## config.mk

```make
export PLATFORM = asap7
export DESIGN_NAME = code_patch_loader
export DESIGN_NICKNAME = d
export VERILOG_FILES = /design/src/rtl/code_patch_pkg.sv /design/src/rtl/code_patch_loader_word_asm.sv /design/src/rtl/code_patch_loader.sv
export SDC_FILE = /design/constraint.sdc
export NUM_CORES = 1
export LEC_CHECK = 0
export ABC_AREA = 1
export ABC_CLOCK_PERIOD_IN_PS = 430
export BUFFER_PORTS_ARGS = -buffer_cell BUFx2_ASAP7_75t_R
export CAP_MARGIN = 15
export CORE_UTILIZATION = 56
export CORNER = TC
export DETAILED_ROUTE_END_ITERATION = 7
export GPL_TIMING_DRIVEN = 0
export HOLD_SLACK_MARGIN = 15.0
export PLACE_DENSITY_LB_ADDON = 0.1
export SLEW_MARGIN = 10
export SYNTH_ARGS = -nofsm -noshare
export SYNTH_HDL_FRONTEND = slang
export SYNTH_HIERARCHICAL = 1
export SYNTH_MINIMUM_KEEP_SIZE = 0
export SYNTH_SLANG_ARGS = --single-unit
```

## constraint.sdc

```tcl
# times in ps, capacitances in fF
create_clock -name clk_i -period 430 [get_ports clk_i]
set_input_delay 0 -clock clk_i [delete_from_list [all_inputs] [get_ports clk_i]]
set_output_delay 0 -clock clk_i [all_outputs]
set_load 2 [all_outputs]
```

## src/rtl/code_patch_pkg.sv

```systemverilog
// ---------------------------------------------------------------------------
// code_patch_pkg
//   Shared definitions for the code patch loader slice.
//   - NUM_ENTRIES / ENTRY_W : default patch table geometry
//   - state_t               : loader FSM state encoding
//   - patch_entry_t         : one patch table entry at default width
// ---------------------------------------------------------------------------
package code_patch_pkg;

   localparam int NUM_ENTRIES = 3;
   localparam int ENTRY_W     = 22;

   typedef enum logic [1:0] {
      ST_IDLE = 2'd0,
      ST_LOAD = 2'd1,
      ST_DONE = 2'd2,
      ST_ERR  = 2'd3
   } state_t;

   typedef logic [ENTRY_W-1:0] patch_entry_t;

endpackage

```

## src/rtl/code_patch_loader_word_asm.sv

```systemverilog
// ---------------------------------------------------------------------------
// patch_word_asm
//   Collects three accepted bytes into one patch entry, little-endian.
//   Byte 2 only carries six payload bits; a non-zero value in its top two
//   bits marks a malformed stream.
//   Ports:
//     clk_i, rst_i  : clock, synchronous active-high reset
//     flush_i       : drop any partially collected entry
//     accept_i      : a byte is transferred this cycle
//     data_i        : the byte being transferred
//     word_done_o   : byte 2 accepted with a good format (combinational)
//     fmt_err_o     : byte 2 accepted with bits [7:6] set (combinational)
//     word_o        : assembled entry, valid while word_done_o is high
// ---------------------------------------------------------------------------
module patch_word_asm #(
   parameter int ENTRY_W = code_patch_pkg::ENTRY_W
) (
   input  logic               clk_i,
   input  logic               rst_i,
   input  logic               flush_i,
   input  logic               accept_i,
   input  logic [7:0]         data_i,
   output logic               word_done_o,
   output logic               fmt_err_o,
   output logic [ENTRY_W-1:0] word_o
);
   import code_patch_pkg::*;

   logic [1:0]  byte_cnt_reg;
   logic [15:0] low_reg;
   logic        last_byte;
   logic        bad_fmt;
   logic [21:0] raw_word;

   assign last_byte   = accept_i && (byte_cnt_reg == 2'd2);
   assign bad_fmt     = (data_i[7:6] != 2'b00);
   assign word_done_o = last_byte && !bad_fmt;
   assign fmt_err_o   = last_byte && bad_fmt;

   // The final byte is used straight off the bus so the entry is available
   // in the very cycle it is accepted.
   assign raw_word = {data_i[5:0], low_reg};
   assign word_o   = ENTRY_W'(raw_word);

   always_ff @(posedge clk_i) begin
      if (rst_i || flush_i) begin
         byte_cnt_reg <= 2'd0;
         low_reg      <= 16'd0;
      end else if (accept_i) begin
         if (byte_cnt_reg == 2'd2) begin
            byte_cnt_reg <= 2'd0;
         end else begin
            byte_cnt_reg <= byte_cnt_reg + 2'd1;
            // Shift in from the top: after two bytes low_reg = {byte1, byte0}.
            low_reg      <= {data_i, low_reg[15:8]};
         end
      end
   end

endmodule

```

## src/rtl/code_patch_loader.sv

```systemverilog
// ---------------------------------------------------------------------------
// code_patch_loader
//   Loads a patch table from a valid/ready byte stream and hands it to the
//   downstream core.
//   Ports:
//     clk_i, rst_i   : clock, synchronous active-high reset
//     cfg_pat_gen_i  : load enable; dropping it mid-load aborts the load
//     clear_i        : discard the table and restart (wins over everything)
//     wr_valid_i     : byte-stream valid
//     wr_data_i      : byte-stream data
//     wr_ready_o     : byte-stream ready (only while loading and enabled)
//     no_pg_o        : patch table, NUM_ENTRIES entries of ENTRY_W bits
//     tbl_valid_o    : table complete
//     si_read_o      : one-cycle pulse when the table completes
//     err_o          : sticky format error
// ---------------------------------------------------------------------------
module code_patch_loader #(
   parameter int NUM_ENTRIES = code_patch_pkg::NUM_ENTRIES,
   parameter int ENTRY_W     = code_patch_pkg::ENTRY_W
) (
   input  logic               clk_i,
   input  logic               rst_i,
   input  logic               cfg_pat_gen_i,
   input  logic               clear_i,
   input  logic               wr_valid_i,
   input  logic [7:0]         wr_data_i,
   output logic               wr_ready_o,
   output logic [ENTRY_W-1:0] no_pg_o [NUM_ENTRIES],
   output logic               tbl_valid_o,
   output logic               si_read_o,
   output logic               err_o
);
   import code_patch_pkg::*;

   localparam int CNT_W = (NUM_ENTRIES > 1) ? $clog2(NUM_ENTRIES) : 1;

   state_t             state_reg;
   state_t             state_next;
   logic [CNT_W-1:0]   entry_cnt_reg;
   logic               tbl_valid_reg;
   logic               si_read_reg;
   logic               err_reg;
   logic [ENTRY_W-1:0] table_reg [NUM_ENTRIES];

   logic               accept;
   logic               abort;
   logic               asm_flush;
   logic               asm_word_done;
   logic               asm_fmt_err;
   logic [ENTRY_W-1:0] asm_word;
   logic               store;
   logic               last_entry;
   logic               table_zero;

   assign wr_ready_o = (state_reg == ST_LOAD) && cfg_pat_gen_i;
   assign accept     = wr_valid_i && wr_ready_o;
   assign abort      = (state_reg == ST_LOAD) && !cfg_pat_gen_i;

   // The assembler only holds partial data while actively loading; any other
   // state, a dropped enable or a clear empties it.
   assign asm_flush  = clear_i || (state_reg != ST_LOAD) || !cfg_pat_gen_i;

   patch_word_asm #(
      .ENTRY_W (ENTRY_W)
   ) u_word_asm (
      .clk_i       (clk_i),
      .rst_i       (rst_i),
      .flush_i     (asm_flush),
      .accept_i    (accept),
      .data_i      (wr_data_i),
      .word_done_o (asm_word_done),
      .fmt_err_o   (asm_fmt_err),
      .word_o      (asm_word)
   );

   // A clear in the same cycle as the final byte must leave nothing behind.
   assign store      = asm_word_done && !clear_i;
   assign last_entry = (entry_cnt_reg == CNT_W'(NUM_ENTRIES - 1));
   assign table_zero = clear_i || abort;

   always_comb begin
      state_next = state_reg;
      case (state_reg)
         ST_IDLE: begin
            if (cfg_pat_gen_i) state_next = ST_LOAD;
         end
         ST_LOAD: begin
            if (!cfg_pat_gen_i)                   state_next = ST_IDLE;
            else if (asm_fmt_err)                 state_next = ST_ERR;
            else if (asm_word_done && last_entry) state_next = ST_DONE;
         end
         ST_DONE: state_next = ST_DONE;
         ST_ERR:  state_next = ST_ERR;
         default: state_next = ST_IDLE;
      endcase
      if (clear_i) state_next = ST_IDLE;
   end

   always_ff @(posedge clk_i) begin
      if (rst_i) begin
         state_reg     <= ST_IDLE;
         entry_cnt_reg <= '0;
         tbl_valid_reg <= 1'b0;
         si_read_reg   <= 1'b0;
         err_reg       <= 1'b0;
      end else begin
         state_reg     <= state_next;
         tbl_valid_reg <= (state_next == ST_DONE);
         err_reg       <= (state_next == ST_ERR);
         si_read_reg   <= (state_reg == ST_LOAD) && (state_next == ST_DONE);
         if (clear_i || (state_next != ST_LOAD)) begin
            entry_cnt_reg <= '0;
         end else if (store) begin
            entry_cnt_reg <= entry_cnt_reg + CNT_W'(1);
         end
      end
   end

   // One register bank per entry; each only loads when the entry counter
   // points at it.
   generate
      for (genvar gi = 0; gi < NUM_ENTRIES; gi++) begin : g_entry
         always_ff @(posedge clk_i) begin
            if (rst_i || table_zero) begin
               table_reg[gi] <= '0;
            end else if (store && (entry_cnt_reg == CNT_W'(gi))) begin
               table_reg[gi] <= asm_word;
            end
         end
         assign no_pg_o[gi] = table_reg[gi];
      end
   endgenerate

   assign tbl_valid_o = tbl_valid_reg;
   assign si_read_o   = si_read_reg;
   assign err_o       = err_reg;

endmodule
```

==> results of run 1 <==
==> stage by stage <==
step	power, mW	hold slack, ps
floorplan	0.279	-2.59
global placement	0.283	29.0
detailed placement	0.284	29.2
CTS	0.452	21.6
global route	0.462	18.8
finish	0.451	23.8
==> timing repair <==
action / 4_1_cts / 5_1_grt
setup endpoints to repair: 0 / 0
hold buffers: 60 / 0
setup buffers: 0 / 0
hold endpoints to repair: 66 / 0
==> cells in the final DEF (no fill, tap or decap) <==
cell	instances
NAND2x1	11
OA21x2	1
AND4x2	1
BUFx3	1
BUFx12f	7
AND3x1	4
AOI21x1	1
NOR2x1	12
OR3x1	1
OAI22x1	66
XOR2x2	2
BUFx24	2
INVx1	120
NOR3x1	6
BUFx2	156
INVx3	4
BUFx6f	11
CKINVDCx5p33	2
DFFHQNx1	91
AND2x4	4
NOR2x2	18
INVx5	1
AOI211x1	1
OAI21x1	20
AND2x2	13
BUFx10	1
NAND3x1	3
NAND2x2	8
==> critical path, stage by stage (launching register included) <==
cell and delay [ps]:
DFFHQNx1 63, BUFx6f 24, NAND2x1 18, NOR2x2 17, AND2x2 30, BUFx2 23
INVx1 9, NOR2x1 16, AND4x2 50, INVx1 15, NOR2x1 14, AND3x1 33
NAND2x2 22, BUFx12f 27, OAI22x1 13
==> logic make-up (layout without fill, tap and decap cells) <==
| family | count (synthesis) | in the layout | share of synthesized area (%) |
|---|---|---|---|
| AOI/OAI and AO/OA | 89 | 89 | 21.2 |
| xor gates and xnor gates | 2 | 2 | 0.551 |
| buffers and inverters | 148 | 305 | 16.3 |
| DFF | 91 | 91 | 45.6 |
| and+or+nand+nor | 81 | 81 | 16.4 |
==> worst paths after layout <==
| path | startpoint | to | cells past startpoint |
|---|---|---|---|
| setup / recovery | state_reg[1] | table_reg[1][5] | 14 |
| hold / removal | wr_data_i[5] | table_reg[0][21] | 7 |
| setup reg to reg | state_reg[1] | table_reg[1][5] | 14 |
| hold reg to reg | table_reg[2][4] | table_reg[2][4] | 1 |
==> metal layers <==
layer  vias up  track usage [%]
M1        1564                -
M2        1900             19.8
M3         165             18.5
M4          57             2.83
M5           0             3.10
M6           0                0
M7           -                0
==> power by group through the flow <==
stage	combinational, mW	clock [mW]	sequential (mW)
3_3_place_gp	0.0232	0	0.260
6_report	0.0294	0.173	0.248
3_5_place_dp	0.0235	0	0.260
5_1_grt	0.0307	0.183	0.248
2_1_floorplan	0.0186	0	0.260
4_1_cts	0.0294	0.174	0.248
==> final cells by class <==
cell class | count | area share [%]
plain buffers | 25 | 5.42
clock buffers | 12 | 2.37
clock inverters | 4 | 1.08
inverters | 123 | 7.51
multi-input cells | 172 | 30.3
flip-flops and latches | 91 | 36.3
well taps | 74 | 2.95
repair buffers | 141 | 14.1
==> results.py, run 1 <==
metrics = {
    "setup_path": {
        "cp.required_ps": 482,
        "rrSetupSlack_ps": 34,
        "crit_path_max_fanout": 10,
        "startpoint_type": "flip-flop",
        "path_class": "reg2reg",
        "cp.arrival_ps": 448,
        "crit_path_end_kind": "flip-flop",
    },
    "timing": {
        "worst_slack_ps": 34.3,
        "setup_viol": 0,
        "period_needed_ps": 396,
        "worst_pin_slew_ps": 79.5,
        "finalCritPeriodShare_pct": 92.0,
        "relSlewSlack_pct": 75.1,
        "fin_setup_tns_ps": 0,
        "skew_ps": 7.86,
        "hold_viol": 0,
        "clock.fmax_ghz": 2.53,
        "slew_viol_final": 0,
        "rsz0062_at_grt": "no",
    },
    "cells_and_area": {
        "regArea_sq_um": 26.5,
        "largest_register_ffs": 66,
        "nets": 576,
        "fillers": 542,
        "layout.cells.non_filler": 642,
        "area_delta_synth_final_pct": 25.7,
        "post-route-util_pct": 72.1,
        "multi_input_area_sq_um": 22.2,
        "fin_area_sq_um": 73.1,
        "layout-drive-gt1-share_pct": 40.8,
        "n_antenna_cell": 0,
    },
    "place": {
        "dp_hpwl_um": 756,
        "portBuffers": 81,
        "pre_cts_ws_ps": 62.8,
        "dp_cells": 566,
        "dpl_cell_area_sq_um": 66.3,
        "gp_congestion": 0.539,
    },
    "yosys": {
        "netlist_instances": 411,
        "synthTopCellsByArea": "DFFHQNx1 46%, OAI22x1 17%, INVx1 9.0%, NOR2x2 4.5%, OAI21x1 4.0%",
        "synth_cell_types": 25,
        "ys_warn_count": 33,
        "synth_ff_type": "DFFHQNx1",
        "avgSynthCellArea_sq_um": 0.142,
        "yosysTopAreaCell": "DFFHQNx1",
        "synth_common_cells": "120 x INVx1, 91 x DFFHQNx1, 66 x OAI22x1",
        "syn_area_sq_um": 58.2,
        "synth_top_area_share_pct": 45.6,
        "synth_fp_nets": 424,
        "postSynth.asyncResetShare_pct": 0,
        "ys_seq_area_share_pct": 45.6,
        "ys_ff_latch": 91,
        "synth.most_common_cell": "INVx1",
    },
    "detailed_routing": {
        "vias": 3686,
        "wl_m3_um": 503,
        "topRoutingLayerUsed": "M5",
        "wl_per_cell_um": 1.61,
        "drtAntennaViolNets": 0,
        "wl_m4_um": 72,
        "routed_wl_um": 1040,
        "viasPerCell": 5.74,
        "routedLengthm2_um": 417,
        "dr.pass1.iters": 3,
        "drc_errors": 0,
        "drt_iter0_drc": 67,
    },
    "power_and_ir_drop": {
        "p_sw_mw": 0.108,
        "switching_share_pct": 23.9,
        "clockPowerShare_pct": 38.4,
        "power.leakage_nw": 71.4,
        "powerDensity_nw_per_um2": 6170,
        "pwr-share-comb_pct": 6.5,
        "p_int_mw": 0.343,
        "peakVddDrop_uv": 4000,
        "seqPwrFrac_pct": 55.0,
    },
    "clock_tree": {
        "ctsResizeCount": 0,
        "clk_latency_ps": 70,
        "htreeDepth": 3,
        "cts.sinks": 91,
        "cts_buffers": 9,
        "cts_tree": "built",
        "clk_pin_slew_ps": 47,
        "clock_path_buffers": 2,
        "clock-root-buffer": "BUFx2",
    },
    "floorplanning": {
        "dieWidth_um": 12.2,
        "rows": 37,
        "coreArea_sq_um": 101,
        "io-pin-count": 83,
        "fp.dieH_um": 12.2,
        "dieArea_sq_um": 149,
        "start_util_pct": 57.4,
    },
    "job": {
        "maxCapViolations": 0,
    },
    "status": {
        "status": "completed",
    },
    "global_routing": {
        "grt_max_degree": 17,
        "grt_usage_pct": 9.05,
        "grt_pass1_vias": 3744,
        "grt_pass1_wl_um": 1730,
        "grt-ovfl-total": 0,
    },
    "min_path": {
        "min_path_type": "in2reg",
    },
}
Note: power is estimated with default switching activity, not from simulation.
==> inputs of run 2 (changes only) <==
- ABC_CLOCK_PERIOD_IN_PS: 430 -> 350
- CORE_UTILIZATION: 56 -> 51
- clock period: 430 -> 350 ps (I/O delays scaled with it)
==> run 2 against run 1 <==
Effect of this change:
- non-clock buffer count increased by 3
- global-route usage fell by 0.53 points
- clock power rose by 22%
- via count increased by 2.4%
- critical path depth down 2
- worst setup slack got worse by 21 ps
- cell area up 0.80%
- sequential power increased by 23%
- critical endpoint is now table_reg[0][4]
- routed wire length is 5.4% higher
- first-iteration DRC count shrank 27%
- critical path type unchanged
- cell count grew 1.1%
- largest power group unchanged
==> results.py, run 2 (synthesized netlist as in run 1, its figures left out) <==
metrics = {
    "timing": {
        "skew_ps": 4.40,
        "period_needed_ps": 336,
        "relSlewSlack_pct": 79.1,
        "finalCritPeriodShare_pct": 96.1,
        "hold_viol": 0,
        "fin_setup_tns_ps": 0,
        "worst_slack_ps": 13.6,
        "setup_viol": 0,
        "slew_viol_final": 0,
        "rsz0062_at_grt": "no",
        "worst_pin_slew_ps": 66.8,
        "clock.fmax_ghz": 2.97,
    },
    "power_and_ir_drop": {
        "total_power_mw": 0.554,
        "peakVddDrop_uv": 4530,
        "powerDensity_nw_per_um2": 7510,
        "power.leakage_nw": 73.7,
    },
    "global_routing": {
        "grt_pass1_vias": 3703,
        "grt_max_degree": 16,
        "grt_usage_pct": 8.52,
        "grt_pass1_wl_um": 1760,
        "grt-ovfl-total": 0,
    },
    "floorplanning": {
        "io-pin-count": 83,
        "dieWidth_um": 12.7,
        "rows": 39,
        "coreArea_sq_um": 112,
        "start_util_pct": 51.9,
        "fp.dieH_um": 12.7,
        "dieArea_sq_um": 161,
    },
    "detailed_routing": {
        "routed_wl_um": 1090,
        "drc_errors": 0,
        "wl_per_cell_um": 1.68,
        "drtAntennaViolNets": 0,
        "viasPerCell": 5.81,
        "drt_iter0_drc": 49,
        "vias": 3773,
        "dr.pass1.iters": 3,
    },
    "setup_path": {
        "cp-startpoint": "state_reg[1]",
        "cp.arrival_ps": 387,
        "startpoint_type": "flip-flop",
        "cp.required_ps": 401,
        "cpPeakStageDelay_ps": 66,
        "crit_path_end_kind": "flip-flop",
        "crit_path_max_fanout": 5,
        "crit_family": "simple AND/OR/NAND/NOR gates",
        "crit_chain": "NAND2x2 > NOR2x2 > AND2x4 > INVx1 > NOR2x1 > AND4x2 > INVx1 > NOR2x1 > AND3x1 > NAND2x2 > BUFx4f > OAI22x1",
        "path_class": "reg2reg",
        "r2r_end": "table_reg[0][4]",
        "path_buf_inv": 3,
        "slowest_stage": "DFFHQNx1",
        "rr_startpoint": "state_reg[1]",
        "rrSetupSlack_ps": 14,
        "rr_worst_depth": 12,
    },
    "min_path": {
        "min_to": "table_reg[2][21]",
        "holdPathStages": 6,
        "min_path_type": "in2reg",
        "hold_start": "wr_data_i[5]",
    },
    "clock_tree": {
        "clock-root-buffer": "BUFx4",
        "cts_tree": "built",
        "clk_latency_ps": 65,
        "clk_pin_slew_ps": 27,
        "cts_buffers": 9,
        "clock_path_buffers": 2,
        "htreeDepth": 3,
        "cts.sinks": 91,
    },
    "place": {
        "dpl_cell_area_sq_um": 66.4,
        "dp_hpwl_um": 779,
        "pre_cts_ws_ps": -11.9,
        "portBuffers": 81,
        "dp_cells": 570,
        "gp_congestion": 0.510,
    },
    "cells_and_area": {
        "fillers": 591,
        "area_delta_synth_final_pct": 26.7,
        "layout-drive-gt1-share_pct": 41.7,
        "nets": 579,
        "layout.cells.non_filler": 649,
        "largest_register_ffs": 66,
        "layout_common_cells": "135 x BUFx2, 120 x INVx1, 90 x DFFHQNx1",
        "n_antenna_cell": 0,
        "layout_commonest_cell": "BUFx2",
        "fin_area_sq_um": 73.7,
    },
    "status": {
        "status": "completed",
    },
    "job": {
        "maxCapViolations": 0,
    },
}
-- run 2: repair_timing --
item / CTS / global route
cloned: 3 / 2
hold endpoints to repair: 42 / 1
hold buffers: 47 / 1
setup endpoints to repair: 60 / 66
setup buffers: 7 / 5
gates resized for setup: 10 / 6
pin swaps: 5 / 6
-- run 2: layout make-up --
cell class | instances | area (sq um) | area share, %
sequential | 91 | 26.6 | 36.0
multi-input combinational | 172 | 22.4 | 30.4
timing repair buffer | 145 | 11.1 | 15.0
inverter | 123 | 5.50 | 7.46
buffer | 24 | 3.82 | 5.18
tap | 78 | 2.27 | 3.08
clock buffer | 13 | 1.79 | 2.43
clock inverter | 3 | 0.292 | 0.395
-- run 2: worst min-delay path: stages --
cell     delay (ps)
BUFx2            15
BUFx2            17
BUFx2            20
BUFx2            19
INVx1            15
OAI22x1          11
-- run 2: routing by layer --
layer,GRT usage [%],up-vias,routed length (um)
M7,0,-,0
M3,17.6,160,550
M6,0,0,0
M1,-,1569,-
M2,18.5,1980,436
M5,3.37,4,40
M4,2.11,60,64
-- run 2: how the worst max path moves through the flow --
stage | to | slack (ps) | depth (start not counted)
floorplan | table_reg[0][10] | 3 | 13
global placement | table_reg[0][6] | -8 | 13
detailed placement | table_reg[0][6] | -12 | 13
CTS | table_reg[2][2] | 3 | 13
global route | table_reg[0][10] | 1 | 12
finish | table_reg[0][4] | 14 | 12
-- run 2: power breakdown --
| group | total, mW | switching (mW) | internal, mW | leakage, nW |
|---|---|---|---|---|
| combinational | 0.0373 | 0.0205 | 0.0168 | 51.1 |
| clock | 0.211 | 0.109 | 0.102 | 2.73 |
| sequential | 0.306 | 0.000161 | 0.305 | 19.9 |
-- run 2: stage by stage --
step	hold slack [ps]	utilization [%]
after CTS	15.2	65.3
after detailed placement	29.2	59.3
after floorplan	-2.59	-
after global routing	15.6	65.8
final	16.9	65.8
after global placement	29.2	59.3
==> inputs of run 3 (changes only) <==
- CORE_ASPECT_RATIO: default -> 0.75
==> run 3 against run 2 <==
Effect of this change:
- cell area shrank 0.67%
- non-clock buffer count grew 1
- sequential share of layout area grew 0.24 points
- clock skew grew 0.48 ps
- cell count shrank 1.7%
- largest power group unchanged
- register-to-register slack is essentially flat
- combinational power shrank 4%
- critical path depth is the same
- clock-buffer cell count shrank 1
- core utilization grew 1.2 points
- clock power shrank 6%
==> results.py, run 3 (synthesized netlist as in run 1, its figures left out) <==
metrics = {
    "detailed_routing": {
        "wl_per_cell_um": 1.64,
        "routed_wl_um": 1050,
        "vias": 3669,
        "drt_iter0_drc": 44,
        "viasPerCell": 5.75,
        "drtAntennaViolNets": 0,
        "drc_errors": 0,
        "routedLengthm2_um": 469,
        "dr.pass1.iters": 4,
        "wl_m4_um": 78,
        "wl_m3_um": 462,
    },
    "setup_path": {
        "cp.required_ps": 400,
        "cpPeakStageDelay_ps": 66,
        "crit_path_max_fanout": 6,
        "startpoint_type": "flip-flop",
        "path_class": "reg2reg",
        "cp.arrival_ps": 385,
        "slowest_stage": "DFFHQNx1",
        "crit_chain": "NAND2x2 > NOR2x2 > AND2x4 > INVx1 > NOR2x1 > AND4x2 > BUFx6f > NAND2x1 > NOR2x1 > NAND2x2 > BUFx6f > OAI22x1",
        "crit_path_end_kind": "flip-flop",
    },
    "cells_and_area": {
        "n_antenna_cell": 0,
        "post-route-util_pct": 67.1,
        "largest_register_ffs": 66,
        "layout-drive-gt1-share_pct": 41.8,
        "fillers": 564,
        "nets": 580,
        "layout_common_cells": "137 x BUFx2, 120 x INVx1, 90 x DFFHQNx1",
        "layout.cells.non_filler": 638,
        "area_delta_synth_final_pct": 25.9,
        "layout_commonest_cell": "BUFx2",
    },
    "timing": {
        "setup_viol": 0,
        "hold_viol": 0,
        "skew_ps": 4.88,
        "clock.fmax_ghz": 2.98,
        "rsz0062_at_grt": "no",
        "slew_viol_final": 0,
        "worst_pin_slew_ps": 67.0,
        "relSlewSlack_pct": 79.1,
        "period_needed_ps": 335,
        "finalCritPeriodShare_pct": 95.8,
    },
    "power_and_ir_drop": {
        "peakVddDrop_uv": 2880,
        "pwr-share-comb_pct": 6.6,
        "p_sw_mw": 0.128,
        "seqPwrFrac_pct": 56.6,
        "power.leakage_nw": 73.7,
        "switching_share_pct": 23.7,
        "powerDensity_nw_per_um2": 7380,
        "clockPowerShare_pct": 36.8,
        "p_int_mw": 0.412,
    },
    "global_routing": {
        "grt_pass1_vias": 3619,
        "grt_usage_pct": 8.25,
        "grt-ovfl-total": 0,
        "grt_pass1_wl_um": 1700,
        "grt_max_degree": 16,
    },
    "status": {
        "status": "completed",
    },
    "clock_tree": {
        "clock_path_buffers": 2,
        "htreeDepth": 3,
        "cts.sinks": 91,
        "cts_buffers": 9,
        "clock-root-buffer": "BUFx4",
        "clk_latency_ps": 66,
        "cts_tree": "built",
        "clk_pin_slew_ps": 30,
    },
    "floorplanning": {
        "io-pin-count": 83,
        "dieWidth_um": 14.3,
        "dieArea_sq_um": 161,
        "fp.dieH_um": 11.3,
        "coreArea_sq_um": 109,
        "start_util_pct": 53.3,
        "rows": 33,
    },
    "place": {
        "dp_cells": 558,
        "dp_hpwl_um": 750,
        "gp_congestion": 0.539,
        "portBuffers": 81,
    },
    "job": {
        "maxCapViolations": 0,
    },
    "min_path": {
        "min_path_type": "in2reg",
    },
}
## run 3: changes by cell type in the layout (fill, tap and decap cells not counted)
cell	previous run	this run
BUFx10	1	0
BUFx2	135	137
BUFx6f	14	13
INVx3	3	4
INVx5	2	3
INVx6	1	0
## run 3: final timing paths
path                      endpoint             start  cells past startpoint  slack, ps
setup / recovery  table_reg[2][14]      state_reg[1]                     12         15
hold / removal    table_reg[2][21]      wr_data_i[5]                      6         18
setup reg to reg  table_reg[2][14]      state_reg[1]                     12         15
hold reg to reg   table_reg[2][20]  table_reg[2][20]                      1         50
## run 3: through the flow
stage | setup WS, ps | hold slack [ps] | power (mW) | setup TNS, ps | cell area [sq um]
3_3_place_gp | -10.4 | 28.9 | 0.348 | -293 | 66.1
2_1_floorplan | 3.21 | -2.59 | 0.342 | 0 | 58.2
5_1_grt | 0.748 | 15.5 | 0.552 | 0 | 73.2
4_1_cts | 6.29 | 17.2 | 0.543 | 0 | 73.3
3_5_place_dp | -10.8 | 29.2 | 0.348 | -328 | 66.1
6_report | 14.5 | 17.7 | 0.540 | 0 | 73.2
## run 3: layout make-up
| class | instances | area, sq um | share of cell area (%) |
|---|---|---|---|
| Buffer | 24 | 3.82 | 5.22 |
| Clock buffer | 12 | 1.59 | 2.17 |
| Clock inverter | 4 | 0.350 | 0.478 |
| Inverter | 123 | 5.50 | 7.51 |
| Multi-Input combinational cell | 172 | 22.4 | 30.6 |
| Sequential cell | 91 | 26.6 | 36.3 |
| Tap cell | 66 | 1.92 | 2.63 |
| Timing Repair Buffer | 146 | 11.1 | 15.1 |
## run 3: what timing repair did
item | 4_1_cts | 5_1_grt
resized for setup | 10 | 0
hold buffers | 50 | 0
setup buffers | 11 | 1
gates cloned | 3 | 0
hold endpoints to repair | 42 | 0
pin swaps | 6 | 1
endpoints found under the setup margin | 52 | 35
## run 3: per-layer routing
layer / global-route usage (%) / share of wire [%] / up-vias
M4: 3.56 / 7.4 / 44
M3: 15.2 / 44 / 149
M6: 0 / 0 / 0
M1: - / - / 1571
M2: 19.1 / 45 / 1905
M7: 0 / 0 / -
M5: 2.59 / 3.6 / 0
## run 3: power by group through the flow
stage               sequential (mW)  combinational [mW]  clock, mW
CTS                           0.306              0.0357      0.201
global route                  0.306              0.0373      0.209
detailed placement            0.320              0.0287          0
floorplan                     0.319              0.0229          0
global placement              0.320              0.0287          0
finish                        0.306              0.0357      0.199
## run 3: worst max-delay path, delay by kind of cell (launching register included)
family,cells,cell delay (ps)
and+or+nand+nor,8,176
AOI/OAI and AO/OA,1,16
DFF,1,66
buffers and inverters,3,58
